**src/rtl/interpol_pkg.sv**
```systemverilog
// Definitions shared by the interpolator and its front-end arbiter.
package interpol_pkg;

    typedef enum logic [2:0] {
        S_IDLE      = 3'd0,
        S_ISSUE     = 3'd1,
        S_WAIT_LOW  = 3'd2,
        S_WAIT_HIGH = 3'd3,
        S_DELIVER   = 3'd4
    } arb_state_e;

    localparam int N_DEF       = 16;
    localparam int M_DEF       = 16;
    localparam int QN_DEF      = 15;
    localparam int QM_DEF      = 15;
    localparam int TIMEOUT_DEF = 63;

endpackage

```
**src/rtl/interpol_arbiter_if.sv**
```systemverilog
// Requester-side and interpolator-side handshake bundle for interpol_arbiter.
interface interpol_arbiter_if #(
    parameter int NREQ = 2,
    parameter int IDW  = 1,
    parameter int N    = 16,
    parameter int M    = 16
);
    logic [NREQ-1:0]   req;
    logic [NREQ*N-1:0] x_in;
    logic [NREQ-1:0]   gnt;
    logic [M-1:0]      y_out;
    logic [IDW-1:0]    y_id;
    logic              y_valid;
    logic              busy;
    logic              err;
    logic              err_clr;
    logic              ip_start;
    logic [N-1:0]      ip_x;
    logic              ip_ready;
    logic [M-1:0]      ip_y;

    // arbiter side
    modport slave (
        input  req, x_in, err_clr, ip_ready, ip_y,
        output gnt, y_out, y_id, y_valid, busy, err, ip_start, ip_x
    );

    // requesters + interpolator side
    modport master (
        output req, x_in, err_clr, ip_ready, ip_y,
        input  gnt, y_out, y_id, y_valid, busy, err, ip_start, ip_x
    );
endinterface

```
**src/rtl/interpol_arbiter_rr_pick.sv**
```systemverilog
// Round-robin first-one finder: first set request at or after ptr, wrapping.
module rr_pick #(
    parameter int NREQ = 2,
    parameter int IDW  = 1
) (
    input  logic [NREQ-1:0] req_i,
    input  logic [IDW-1:0]  ptr_i,
    output logic            vld_o,
    output logic [IDW-1:0]  idx_o
);
    always_comb begin
        vld_o = 1'b0;
        idx_o = '0;
        for (int i = 0; i < NREQ; i++) begin
            if (!vld_o && req_i[(int'(ptr_i) + i) % NREQ]) begin
                vld_o = 1'b1;
                idx_o = IDW'((int'(ptr_i) + i) % NREQ);
            end
        end
    end
endmodule

```
**src/rtl/interpol_arbiter.sv**
```systemverilog
// Shares one interpolator among NREQ sources: round-robin grant, start/ready
// handshake, tagged result, and a watchdog that aborts a stuck transaction.
module interpol_arbiter
    import interpol_pkg::*;
#(
    parameter int NREQ    = 2,
    parameter int IDW     = 1,
    parameter int N       = N_DEF,
    parameter int M       = M_DEF,
    parameter int TOBITS  = 6,
    parameter int TIMEOUT = TIMEOUT_DEF
) (
    input logic clock,
    input logic reset_n,
    interpol_arbiter_if.slave bus
);
    arb_state_e      state_q, state_d;
    logic [IDW-1:0]  ptr_q, ptr_d;
    logic [IDW-1:0]  id_q, id_d;
    logic [TOBITS-1:0] wd_q, wd_d;
    logic [NREQ-1:0] gnt_q, gnt_d;
    logic [N-1:0]    ip_x_q, ip_x_d;
    logic            ip_start_q, ip_start_d;
    logic [M-1:0]    y_out_q, y_out_d;
    logic [IDW-1:0]  y_id_q, y_id_d;
    logic            y_valid_q, y_valid_d;
    logic            err_q, err_d;
    logic            busy_q;

    logic            pick_vld;
    logic [IDW-1:0]  pick_idx;
    logic [IDW-1:0]  ptr_nxt;
    logic            wd_expired;

    rr_pick #(.NREQ(NREQ), .IDW(IDW)) u_pick (
        .req_i (bus.req),
        .ptr_i (ptr_q),
        .vld_o (pick_vld),
        .idx_o (pick_idx)
    );

    assign ptr_nxt    = (id_q == IDW'(NREQ - 1)) ? '0 : id_q + 1'b1;
    assign wd_expired = (wd_q == TOBITS'(TIMEOUT - 1));

    always_comb begin
        state_d    = state_q;
        ptr_d      = ptr_q;
        id_d       = id_q;
        wd_d       = wd_q;
        gnt_d      = '0;
        ip_x_d     = ip_x_q;
        ip_start_d = 1'b0;
        y_out_d    = y_out_q;
        y_id_d     = y_id_q;
        y_valid_d  = 1'b0;
        err_d      = err_q & ~bus.err_clr;
        unique case (state_q)
            S_IDLE: begin
                if (pick_vld && bus.ip_ready) begin
                    gnt_d[pick_idx] = 1'b1;
                    ip_x_d          = bus.x_in[int'(pick_idx)*N +: N];
                    id_d            = pick_idx;
                    state_d         = S_ISSUE;
                end
            end
            S_ISSUE: begin
                ip_start_d = 1'b1;
                wd_d       = '0;
                state_d    = S_WAIT_LOW;
            end
            // A completing handshake beats the watchdog in the same cycle.
            S_WAIT_LOW, S_WAIT_HIGH: begin
                wd_d = wd_q + 1'b1;
                if (state_q == S_WAIT_LOW && !bus.ip_ready) begin
                    state_d = S_WAIT_HIGH;
                end else if (state_q == S_WAIT_HIGH && bus.ip_ready) begin
                    y_out_d   = bus.ip_y;
                    y_id_d    = id_q;
                    y_valid_d = 1'b1;
                    state_d   = S_DELIVER;
                end else if (wd_expired) begin
                    err_d   = 1'b1;
                    ptr_d   = ptr_nxt;
                    state_d = S_IDLE;
                end
            end
            S_DELIVER: begin
                ptr_d   = ptr_nxt;
                state_d = S_IDLE;
            end
            default: state_d = S_IDLE;
        endcase
    end

    always_ff @(posedge clock or negedge reset_n) begin
        if (!reset_n) begin
            state_q    <= S_IDLE;
            ptr_q      <= '0;
            id_q       <= '0;
            wd_q       <= '0;
            gnt_q      <= '0;
            ip_x_q     <= '0;
            ip_start_q <= 1'b0;
            y_out_q    <= '0;
            y_id_q     <= '0;
            y_valid_q  <= 1'b0;
            err_q      <= 1'b0;
            busy_q     <= 1'b0;
        end else begin
            state_q    <= state_d;
            ptr_q      <= ptr_d;
            id_q       <= id_d;
            wd_q       <= wd_d;
            gnt_q      <= gnt_d;
            ip_x_q     <= ip_x_d;
            ip_start_q <= ip_start_d;
            y_out_q    <= y_out_d;
            y_id_q     <= y_id_d;
            y_valid_q  <= y_valid_d;
            err_q      <= err_d;
            busy_q     <= (state_d != S_IDLE);
        end
    end

    assign bus.gnt      = gnt_q;
    assign bus.ip_x     = ip_x_q;
    assign bus.ip_start = ip_start_q;
    assign bus.y_out    = y_out_q;
    assign bus.y_id     = y_id_q;
    assign bus.y_valid  = y_valid_q;
    assign bus.err      = err_q;
    assign bus.busy     = busy_q;
endmodule

```
**src/flat_wrapper.sv**
```systemverilog
// flat-port wrapper written by rule: the top's interface ports become plain ports
module interpol_arbiter_flat import interpol_pkg::*;
#(
    parameter int NREQ    = 2,
    parameter int IDW     = 1,
    parameter int N       = N_DEF,
    parameter int M       = M_DEF,
    parameter int TOBITS  = 6,
    parameter int TIMEOUT = TIMEOUT_DEF
)
  (clock, reset_n, bus_req, bus_x_in, bus_err_clr, bus_ip_ready, bus_ip_y, bus_gnt, bus_y_out, bus_y_id, bus_y_valid, bus_busy, bus_err, bus_ip_start, bus_ip_x);
  interpol_arbiter_if #(.NREQ(NREQ), .IDW(IDW), .N(N), .M(M)) bus_i ();
  input logic clock;
  input logic reset_n;
  input wire logic [$bits(bus_i.req)-1:0] bus_req;
  input wire logic [$bits(bus_i.x_in)-1:0] bus_x_in;
  input wire logic [$bits(bus_i.err_clr)-1:0] bus_err_clr;
  input wire logic [$bits(bus_i.ip_ready)-1:0] bus_ip_ready;
  input wire logic [$bits(bus_i.ip_y)-1:0] bus_ip_y;
  output wire logic [$bits(bus_i.gnt)-1:0] bus_gnt;
  output wire logic [$bits(bus_i.y_out)-1:0] bus_y_out;
  output wire logic [$bits(bus_i.y_id)-1:0] bus_y_id;
  output wire logic [$bits(bus_i.y_valid)-1:0] bus_y_valid;
  output wire logic [$bits(bus_i.busy)-1:0] bus_busy;
  output wire logic [$bits(bus_i.err)-1:0] bus_err;
  output wire logic [$bits(bus_i.ip_start)-1:0] bus_ip_start;
  output wire logic [$bits(bus_i.ip_x)-1:0] bus_ip_x;
  assign bus_i.req = bus_req;
  assign bus_i.x_in = bus_x_in;
  assign bus_i.err_clr = bus_err_clr;
  assign bus_i.ip_ready = bus_ip_ready;
  assign bus_i.ip_y = bus_ip_y;
  assign bus_gnt = bus_i.gnt;
  assign bus_y_out = bus_i.y_out;
  assign bus_y_id = bus_i.y_id;
  assign bus_y_valid = bus_i.y_valid;
  assign bus_busy = bus_i.busy;
  assign bus_err = bus_i.err;
  assign bus_ip_start = bus_i.ip_start;
  assign bus_ip_x = bus_i.ip_x;
  interpol_arbiter #(.NREQ(NREQ), .IDW(IDW), .N(N), .M(M), .TOBITS(TOBITS), .TIMEOUT(TIMEOUT)) u_core (.clock(clock), .reset_n(reset_n), .bus(bus_i));
endmodule
```
**config.mk**
```make
export PLATFORM = ihp-sg13g2
export DESIGN_NAME = interpol_arbiter_flat
export DESIGN_NICKNAME = d
export VERILOG_FILES = /design/src/rtl/interpol_pkg.sv /design/src/rtl/interpol_arbiter_if.sv /design/src/rtl/interpol_arbiter_rr_pick.sv /design/src/rtl/interpol_arbiter.sv /design/src/flat_wrapper.sv
export SDC_FILE = /design/constraint.sdc
export NUM_CORES = 1
export LEC_CHECK = 0
export BUFFER_PORTS_ARGS = -buffer_cell sg13g2_buf_2
export CAP_MARGIN = 5
export CELL_PAD_IN_SITES_DETAIL_PLACEMENT = 1
export CELL_PAD_IN_SITES_GLOBAL_PLACEMENT = 1
export CORE_ASPECT_RATIO = 1.75
export CORE_MARGIN = 35
export CORE_UTILIZATION = 35
export DETAILED_ROUTE_END_ITERATION = 7
export HOLD_SLACK_MARGIN = 0.08
export PLACE_DENSITY = 0.86
export SYNTH_ARGS = -nofsm -noshare
export SYNTH_HDL_FRONTEND = slang
export SYNTH_SLANG_ARGS = --single-unit
```
**constraint.sdc**
```tcl
create_clock -name clock -period 1.1 [get_ports clock]
set_input_delay 0.165 -clock clock [delete_from_list [all_inputs] [get_ports clock]]
set_output_delay 0.165 -clock clock [all_outputs]
set_load 0.03 [all_outputs]
```
==> reports/results.txt, run 1 <==
Slew headroom: 91.1%
hpwl dp: 9230 um
clock slew at reported path FFs: 50 ps
Critical Path Start: u_core.state_q[0]
crit start category: register
diodes inserted: 0
Yosys cell types: 25
final-report max-slew violation count: 0
Layout area overhead: 32.2%
FILL cells: 745
Sum Neg Setup Slack: 0 ps
Final Hold Fails: 0
Critical R2R Capture: u_core.bus.y_out[13]
Initial Util: 36.1%
CORE AREA: 10,800 um2
Worst Setup End Kind: register
HP Class: input pin to register
Root Buffer: buf_4
Leak: 357 nW
Finished Core Util: 47.8%
status: finished, final reports clean
Die W: 150 um
reg-to-reg critical path startpoint: u_core.state_q[0]
die area: 31,500 um2
Placer Congestion: 0.539
post-synthesis register bit count: 49
register area: 2400 um2
global routing usage on Metal3: 6.52%
Max-cap violations: 0
max-fanout violation count: 0
Post-Syn Nets: 242
maximum fanout along the worst path: 8
Crit path required time: 1210 ps
Initial DRC Count: 106
TAP cells: 0
Worst-Margin Slew: 224 ps
Vias: 1,801
clk_skew: 5.44 ps
number of global-route vias before repair: 1,879
H-tree lvl count: 3
I/O pin count: 93
CP Cell Sequence: buf_1, and3_1, buf_16, buf_16, mux2_1
Clock Sinks: 49
most used routing layer: Metal2
initial antenna violation count: 0
critical path arrival: 1160 ps
WL per Instance: 34.0 um
Crit Path Category: register to register
number of port buffers: 92
Metal4 usage: 0%
DRT Wirelength: 11,000 um
min cycle time layout: 1040 ps
Max stage delay on crit path: 210 ps
Max Clk Rate: 959 MHz
num rows: 36
Multi-input gate area: 1210 um2
Final Cycle Share: 94.8%
# DRC: 0
total grt overflow: 0
Skew-Pair Late Insertion Delay: 230 ps
R2R Setup Slk: 60 ps
share of cells above drive strength 1: 37.0%
Pre-antenna DRT Iters: 4
number of routed nets with antenna violations: 0
final setup fails: 0
Pwr Density: 1320 nW/um2
register area share after synthesis: 61.3%
Die H: 210 um
Mapped Avg Cell Area: 20.8 um2
Total Routing Usage GR: 4.76%
Post-Syn Area: 3920 um2
routed vias/inst: 5.56
CTS tree: built
first-pass GRT wire length: 15,500 um
slowest stage cell, crit path: and3_1
largest net degree at the start of global routing: 9
worst hold slack: 103 ps
Metal2 usage: 13.1%
final net count: 373
CP dominant cell by count: buf_16
Max Root-Sink Buffers: 2
Synth Instances: 188
Worst Setup EP: u_core.bus.y_out[13]
total CTS buffers: 9
YS warnings: 1
worst reg2reg path depth: 5
Peak supply drop: 7900 uV
-- report_power, final --
part | switching [mW] | internal [mW]
combinational | 1.36 | 0.998
sequential | 0.290 | 3.48
clock | 0.399 | 0.321
total | 2.05 | 4.80
-- registers in the layout, summed over array words and instances (netlist names) --
name	count
u_core.state_q	3
u_core.bus.busy	1
u_core.bus.err	1
u_core.bus.y_out	16
u_core.bus.y_id	1
u_core.bus.ip_start	1
u_core.ptr_q	1
u_core.bus.gnt	2
u_core.bus.ip_x	16
u_core.wd_q	6
u_core.id_q	1
-- logic make-up (layout without fill, tap and decap cells) --
family	after synthesis	after routing	share of synthesized area [%]
AO/OA/AOI/OAI	44	44	11.3
XOR/XNOR	1	1	0.370
buffers and inverters	36	172	8.01
flip-flops	49	49	61.3
multiplexers	21	21	9.72
AND/OR/NAND/NOR	37	37	9.31
-- layout by cell type, fill, tap and decap left out --
cell type,synthesis,final
buf_2,2,100
nand2b_2,1,1
nor2b_1,3,3
dlygate4sd3_1,0,4
or2_2,0,1
inv_1,26,33
dfrbpq_2,0,2
buf_4,2,12
buf_1,1,21
buf_16,0,2
nand4_1,4,4
nand3_1,5,5
nor2_1,8,8
a21o_1,2,2
dfrbpq_1,49,47
a22oi_1,21,21
a21oi_1,1,1
nand2_1,6,6
nor4_2,1,1
and4_1,3,3
and3_1,1,1
o21ai_1,20,20
xor2_1,1,1
mux2_1,21,21
or3_2,1,1
nand3b_1,1,1
nor3_1,2,2
-- per-stage QoR --
stage / total power, mW / worst slack, ps / cells / cell area [um2]
5_1_grt: 7.18 / -26.2 / 324 / 5180
3_5_place_dp: 6.14 / -10.4 / 295 / 4860
2_1_floorplan: 5.21 / -23.3 / 188 / 3930
3_3_place_gp: 6.06 / 62.5 / 295 / 4860
6_report: 6.84 / 57.1 / 324 / 5180
4_1_cts: 6.87 / 15.8 / 313 / 5060
-- synth_stat cells --
library cell,count,area [um2]
dfrbpq_1,49,2400
inv_1,26,142
a22oi_1,21,228
mux2_1,21,381
o21ai_1,20,181
nor2_1,8,58.1
nand2_1,6,43.5
buf_8,5,118
nand3_1,5,45.4
nand4_1,4,43.5
and4_1,3,43.5
nor2b_1,3,27.2
a21o_1,2,25.4
buf_2,2,18.1
buf_4,2,29.0
nor3_1,2,18.1
a21oi_1,1,9.07
and3_1,1,12.7
buf_1,1,7.26
nand2b_2,1,14.5
nand3b_1,1,12.7
nor4_2,1,21.8
or2_1,1,9.07
or3_2,1,14.5
xor2_1,1,14.5
-- routing by layer --
layer   wire [um]  share of wire [%]  up-vias
Metal1          -                  -      960
Metal2       6640                 60      809
Metal3       4230                 38       32
Metal4        160                1.5        0
Metal5          0                  0        -
-- what timing repair did --
action                                 4_1_cts  5_1_grt
pin swaps                                    1        3
setup buffers                                1        8
hold buffers                                 1        3
resized for setup                            0        5
setup endpoints to repair                    1       16
endpoints found under the hold margin        1        3
-- critical path, delay by kind of cell (launching register included) --
kind | cells | cell delay, ps
multiplexers | 1 | 160
flip-flops | 1 | 200
AND/OR/NAND/NOR | 1 | 210
buffers and inverters | 3 | 340
-- final cells by class --
cell class / count / share of cell area, %
Clock buffer: 9 / 2.52
Multi-Input combinational cell: 103 / 23.3
Sequential cell: 49 / 46.4
Inverter: 26 / 2.73
Clock inverter: 7 / 0.736
Timing Repair Buffer: 130 / 24.3
-- worst min path at each step --
stage	cells after the start	to	startpoint	slack [ps]
2_1_floorplan	1	u_core.bus.err	bus_err_clr	250
3_3_place_gp	2	u_core.bus.err	u_core.bus.err	280
3_5_place_dp	2	u_core.bus.err	u_core.bus.err	290
4_1_cts	3	u_core.bus.ip_x[2]	bus_x_in[2]	90
5_1_grt	3	u_core.bus.ip_x[11]	bus_x_in[11]	80
6_report	3	u_core.bus.ip_x[2]	bus_x_in[2]	100
No activity file was read; power rests on OpenSTA's default activity.
==> run 2, diff against run 1 <==
--- a/config.mk
+++ b/config.mk
@@ -13,6 +13,7 @@
 export CORE_MARGIN = 35
 export CORE_UTILIZATION = 35
 export DETAILED_ROUTE_END_ITERATION = 7
+export GPL_TIMING_DRIVEN = 0
 export HOLD_SLACK_MARGIN = 0.08
 export PLACE_DENSITY = 0.86
 export SYNTH_ARGS = -nofsm -noshare
==> run 2 against run 1 <==
Net effect: die area unchanged; register-to-register slack worse by 50 ps; combinational power up 12%; utilization up 3.3 points; hold slack worse by 1.7 ps; first-iteration DRC count down 3.8%; largest power group unchanged.
==> reports/results.txt, run 2 (synthesis gave the netlist of run 1 again) <==
post-place setup slack: -776 ps (-766 ps)
clk_skew: 6.20 ps (+0.752 ps)
final-report max-slew violation count: 0 (unchanged)
Hold Crit Depth: 3 (unchanged)
min cycle time layout: 1090 ps (+48.7 ps)
maximum fanout along the worst path: 8 (unchanged)
Peak supply drop: 8930 uV (+13%)
worst reg2reg path depth: 8 (+3)
most frequent cells in the layout: buf_2, dfrbpq_1, inv_1, buf_1
Die W: 150 um (unchanged)
total grt overflow: 0 (unchanged)
num rows: 36 (unchanged)
CTS tree: built
commonest non-fill, non-tap cell in the layout: buf_2
number of global-route vias before repair: 2,017 (+7.3%)
die area: 31,500 um2 (unchanged)
Skew-Pair Late Insertion Delay: 240 ps (about the same)
Sum Neg Setup Slack: 0 ps (unchanged)
critical path arrival: 1200 ps (+40 ps)
Vias: 1,894 (+5.2%)
Max-cap violations: 0 (unchanged)
Final Instance Area: 5540 um2 (+7.0%)
Worst-Margin Slew: 238 ps (+13.6 ps)
routed vias/inst: 5.62 (+1.1%)
Max Root-Sink Buffers: 2 (unchanged)
CP dominant cell by count: buf_4
hpwl dp: 9500 um (+2.9%)
Total Routing Usage GR: 5.10% (+0.34 points)
DRT Metal2 WL: 7070 um (+6.4%)
final setup fails: 0 (unchanged)
diodes inserted: 0 (unchanged)
placed cell count: 297 (+0.68%)
Crit path required time: 1210 ps (about the same)
Initial Util: 36.1% (unchanged)
Leak: 337 nW (-5.5%)
Die H: 210 um (unchanged)
register area: 2410 um2 (about the same)
Multi-input gate area: 1220 um2 (+0.75%)
largest net degree at the start of global routing: 9 (unchanged)
Max Clk Rate: 916 MHz (-4.5%)
DRT Wirelength: 11,900 um (+8.3%)
final net count: 386 (+3.5%)
Max stage delay on crit path: 200 ps (about the same)
total CTS buffers: 9 (unchanged)
TAP cells: 0 (unchanged)
FILL cells: 742 (-0.40%)
max-fanout violation count: 0 (unchanged)
number of routed nets with antenna violations: 0 (unchanged)
Clock Sinks: 49 (unchanged)
clock slew at reported path FFs: 50 ps (about the same)
CP Cell Sequence: or2_1, buf_4, nor4_2, buf_4, buf_8, buf_16, a22oi_1, o21ai_1
share of cells above drive strength 1: 38.6% (+1.5 points)
slowest stage cell, crit path: dfrbpq_2
Initial DRC Count: 102 (-3.8%)
Layout area overhead: 41.4%
Slew headroom: 90.5% (-0.54 points)
crit start category: register
first-pass GRT wire length: 16,700 um (+7.7%)
# DRC: 0 (unchanged)
Final Cycle Share: 99.2% (+4.4 points)
Worst Setup End Kind: register
Pre-antenna DRT Iters: 4 (unchanged)
Placer Congestion: 0.552 (+2.4%)
WL per Instance: 35.4 um (+4.1%)
HP Class: input pin to register
number of port buffers: 92 (unchanged)
Crit Path Category: register to register
dpl cell area: 4890 um2 (+0.56%)
Pwr Density: 1290 nW/um2 (-2.5%)
Final Hold Fails: 0 (unchanged)
final worst slack: 8.41 ps (-48.7 ps)
initial antenna violation count: 0 (unchanged)
RSZ-0062 raised after global routing: yes
DR WL Metal3: 4660 um (+10%)
status: finished, final reports clean
I/O pin count: 93 (unchanged)
Metal4 wire len: 214 um (+34%)
H-tree lvl count: 3 (unchanged)
Root Buffer: buf_4
CORE AREA: 10,800 um2 (unchanged)
Finished Layout Cells: 337 (+4.0%)
-- run 2: cell count changes in the layout (fill, tap and decap cells not counted), moves of 3 or more --
cell	delta
buf_1	+4
buf_16	+3
buf_2	-6
buf_4	+4
buf_8	+7
-- run 2: final timing paths --
path / start / end / slack (ps)
hold reg to reg: u_core.bus.err / u_core.bus.err / 300
setup reg to reg: u_core.state_q[1] / u_core.bus.ip_x[12] / 8
min in group asynchronous: reset_n / u_core.wd_q[5] / 250
hold / removal: bus_x_in[5] / u_core.bus.ip_x[5] / 100
setup / recovery: u_core.state_q[1] / u_core.bus.ip_x[12] / 8
max in group asynchronous: reset_n / u_core.bus.y_out[11] / 280
-- run 2: area by class of cell --
type	count	share of cell area, %
multi-input combinational	103	21.9
buffer	8	3.70
clock inverter	7	0.688
inverter	26	2.55
timing repair buffer	135	25.3
clock buffer	9	2.36
sequential	49	43.4
-- run 2: worst max-delay path: cells and delay by family, from the launching register on --
family	cells	cell delay [ps]
AO/OA/AOI/OAI	2	110
buffers and inverters	4	390
flip-flops	1	200
AND/OR/NAND/NOR	2	260
-- run 2: metal layers --
| layer | GRT usage, % | vias up | share of wire [%] |
|---|---|---|---|
| Metal1 | - | 992 | - |
| Metal2 | 13.9 | 877 | 59 |
| Metal3 | 7.16 | 25 | 39 |
| Metal5 | 0 | - | 0 |
| Metal4 | 0 | 0 | 1.8 |
-- run 2: repair_timing --
| action | in CTS | in global routing |
|---|---|---|
| gates resized for setup | 43 | 4 |
| endpoints found under the setup margin | 41 | 38 |
| pin swaps | 9 | 7 |
| hold buffers | 1 | 4 |
| setup buffers | 22 | 4 |
| endpoints found under the hold margin | 1 | 4 |
-- run 2: metrics by stage --
stage               hold slack (ps)  util (%)  power [mW]
global route                   81.0      51.1        7.48
finish                          101      51.1        7.13
CTS                            88.3      51.5        7.31
detailed placement              294      45.1        6.18
floorplan                       246         -        5.21
global placement                278      43.9        6.04
-- run 2: report_power, final --
part	switching, mW	internal (mW)
Clock	0.411	0.321
Sequential	0.288	3.48
Combinational	1.43	1.20
==> run 3, diff against run 2 <==
--- a/config.mk
+++ b/config.mk
@@ -5,17 +5,18 @@
 export SDC_FILE = /design/constraint.sdc
 export NUM_CORES = 1
 export LEC_CHECK = 0
+export ABC_AREA = 1
 export BUFFER_PORTS_ARGS = -buffer_cell sg13g2_buf_2
 export CAP_MARGIN = 5
 export CELL_PAD_IN_SITES_DETAIL_PLACEMENT = 1
 export CELL_PAD_IN_SITES_GLOBAL_PLACEMENT = 1
 export CORE_ASPECT_RATIO = 1.75
 export CORE_MARGIN = 35
-export CORE_UTILIZATION = 35
+export CORE_UTILIZATION = 34
 export DETAILED_ROUTE_END_ITERATION = 7
 export GPL_TIMING_DRIVEN = 0
 export HOLD_SLACK_MARGIN = 0.08
-export PLACE_DENSITY = 0.86
+export PLACE_DENSITY = 0.85
 export SYNTH_ARGS = -nofsm -noshare
 export SYNTH_HDL_FRONTEND = slang
 export SYNTH_SLANG_ARGS = --single-unit
==> run 3 against run 2 <==
Net effect: the run now ends with setup timing unresolved; synthesized cell count up 14%; routed wire length down 1.3%; fmax is 2.4% lower; final cell count increased by 8.0%; utilization decreased by 1.3 points; clock skew fell by 1.3 ps; die area rose by 1.6%; via count is 0.74% higher; sequential cell count did not move; critical endpoint is now u_core.bus.ip_x[8].
==> reports/results.txt, run 3 <==
largest net degree at the start of global routing: 9 (unchanged)
most frequent cells in the layout: buf_2, dfrbpq_1, nand2_1, inv_1, buf_1
Finished Core Util: 49.8% (-1.3 points)
Die H: 212 um (+0.89%)
first-pass GRT wire length: 16,200 um (-2.6%)
Post-Syn Area: 3910 um2 (-0.23%)
Max-cap violations: 0 (unchanged)
YS warnings: 1 (unchanged)
I/O pin count: 93 (unchanged)
Die W: 151 um (+0.72%)
max-fanout violation count: 0 (unchanged)
Yosys top cell area share: 61.4% (+0.13 points)
Final Hold Fails: 0 (unchanged)
Initial DRC Count: 63 (-38%)
total CTS buffers: 9 (unchanged)
Total Routing Usage GR: 4.94% (-0.16 points)
initial antenna violation count: 0 (unchanged)
share of cells above drive strength 1: 36.5% (-2.0 points)
Slew headroom: 89.0% (-1.5 points)
Placer Congestion: 0.549 (-0.60%)
HP Class: input pin to register
Clock Sinks: 49 (unchanged)
number of routed nets with antenna violations: 0 (unchanged)
Peak supply drop: 11,200 uV (+25%)
final net count: 413 (+7.0%)
# DRC: 0 (unchanged)
number of global-route vias before repair: 1,991 (-1.3%)
Vias: 1,908 (+0.74%)
routed vias/inst: 5.24 (-6.7%)
WL per Instance: 32.4 um (-8.6%)
Max Clk Rate: 894 MHz (-2.4%)
clock slew at reported path FFs: 50 ps (about the same)
H-tree lvl count: 3 (unchanged)
placed cell count: 323 (+8.8%)
most common cell in the netlist: nand2_1
Crit path required time: 1220 ps (about the same)
Yosys cell types: 18 (-28%)
commonest non-fill, non-tap cell in the layout: buf_2
TAP cells: 0 (unchanged)
Mapped Avg Cell Area: 18.2 um2 (-13%)
largest area contributor in the netlist: dfrbpq_1
maximum fanout along the worst path: 8 (unchanged)
post-place setup slack: -637 ps (+139 ps)
Hold Crit Depth: 3 (unchanged)
critical path arrival: 1240 ps (+40 ps)
Synth Instances: 215 (+14%)
clk_skew: 4.87 ps (-1.32 ps)
final setup fails: 10 (+10)
Max stage delay on crit path: 200 ps (about the same)
total grt overflow: 0 (unchanged)
num rows: 36 (unchanged)
register area share after synthesis: 61.4% (+0.13 points)
Layout area overhead: 39.7%
Max Root-Sink Buffers: 2 (unchanged)
RSZ-0062 raised after global routing: yes
Finished Layout Cells: 364 (+8.0%)
Root Buffer: buf_4
min cycle time layout: 1120 ps (+26.4 ps)
Initial Util: 35.6% (-0.51 points)
DRT Wirelength: 11,800 um (-1.3%)
status: finished, violations left
Crit Path Category: register to register
ranking of synthesized cells by area: dfrbpq_1, nand2_1, mux2_1
Worst Setup End Kind: register
Skew-Pair Late Insertion Delay: 230 ps (about the same)
number of port buffers: 92 (unchanged)
Post-Syn Nets: 269 (+11%)
most used flip-flop cell after synthesis: dfrbpq_1
Post-synth top cells: nand2_1, dfrbpq_1, a21oi_1
diodes inserted: 0 (unchanged)
final worst slack: -18.0 ps (-26.4 ps)
failing checks: setup timing
crit start category: register
CTS tree: built
CP Cell Sequence: nor2_2, nand3_1, nor2_2, buf_8, and2_2, buf_8, buf_16, buf_16, nand2_2, nand2_2
worst reg2reg path depth: 10 (+2)
Pre-antenna DRT Iters: 4 (unchanged)
die area: 32,000 um2 (+1.6%)
hpwl dp: 9550 um (+0.59%)
final-report max-slew violation count: 0 (unchanged)
Leak: 346 nW (+2.5%)
Worst-Margin Slew: 277 ps (+38.8 ps)
Pwr Density: 1230 nW/um2 (-4.8%)
CORE AREA: 11,000 um2 (+1.2%)
post-synthesis register bit count: 49 (unchanged)
slowest stage cell, crit path: dfrbpq_2
Final Cycle Share: 102% (+2.4 points)
[run 3: changes by cell type after synthesis, moves of 4 or more]
cell	change
nand2_1	+44
a21oi_1	+21
o21ai_1	-16
nand4_1	-4
nor2b_1	+14
inv_1	-8
mux2_1	-5
a22oi_1	-21
nor2_1	+7
[run 3: layout make-up]
| type | instances | area (um2) |
|---|---|---|
| repair buffers | 135 | 1350 |
| inverters | 18 | 99.8 |
| flip-flops and latches | 49 | 2410 |
| clock buffers | 9 | 131 |
| plain buffers | 4 | 70.8 |
| multi-input cells | 142 | 1370 |
| clock inverters | 7 | 38.1 |
| fillers | 750 | 5510 |
[run 3: logic make-up (layout without fill, tap and decap cells)]
| group | after synthesis | count (layout) | synth area share (%) |
|---|---|---|---|
| compound gates | 26 | 26 | 6.03 |
| xor+xnor | 1 | 1 | 0.371 |
| buf+inv | 24 | 173 | 4.59 |
| flops | 49 | 49 | 61.4 |
| mux | 16 | 16 | 7.42 |
| simple gates | 99 | 99 | 20.2 |
[run 3: through the flow]
| step | TNS (ps) | instance area, um2 | total power [mW] | hold slack [ps] |
|---|---|---|---|---|
| 2_1_floorplan | 0 | 3910 | 4.91 | 246 |
| 3_3_place_gp | -1160 | 4740 | 5.72 | 283 |
| 3_5_place_dp | -11860 | 4860 | 5.84 | 288 |
| 4_1_cts | -1270 | 5270 | 6.71 | 80.8 |
| 5_1_grt | -1890 | 5460 | 7.04 | 81.7 |
| 6_report | -84.9 | 5460 | 6.70 | 98.5 |
[run 3: path summary, 6_finish.rpt]
path                                    from             endpoint  slack [ps]
setup / recovery           u_core.state_q[1]   u_core.bus.ip_x[8]         -20
hold / removal                   bus_x_in[3]   u_core.bus.ip_x[3]         100
setup reg to reg           u_core.state_q[1]   u_core.bus.ip_x[8]         -20
hold reg to reg               u_core.wd_q[3]       u_core.wd_q[3]         300
max in group asynchronous            reset_n  u_core.bus.y_out[4]         280
min in group asynchronous            reset_n       u_core.wd_q[2]         270
[run 3: what timing repair did]
item	in CTS	in global routing
resized for setup	31	5
endpoints found under the setup margin	35	34
hold endpoints to repair	2	8
hold buffers	2	8
setup buffers	17	9
pin swaps	5	4
[run 3: per-layer routing]
metal / routed length (um) / GRT usage (%)
Metal5: 0 / 0
Metal4: 143 / 0
Metal3: 4560 / 7.06
Metal2: 7090 / 13.3
[run 3: critical path: cells and delay by family, from the launching register on]
family | cells | cell delay, ps
simple gates | 6 | 490
buf+inv | 4 | 310
flops | 1 | 200
[run 3: report_power, final]
part / total (mW) / switching [mW] / internal [mW]
combinational: 2.33 / 1.35 / 0.982
sequential: 3.64 / 0.245 / 3.40
clock: 0.722 / 0.401 / 0.321
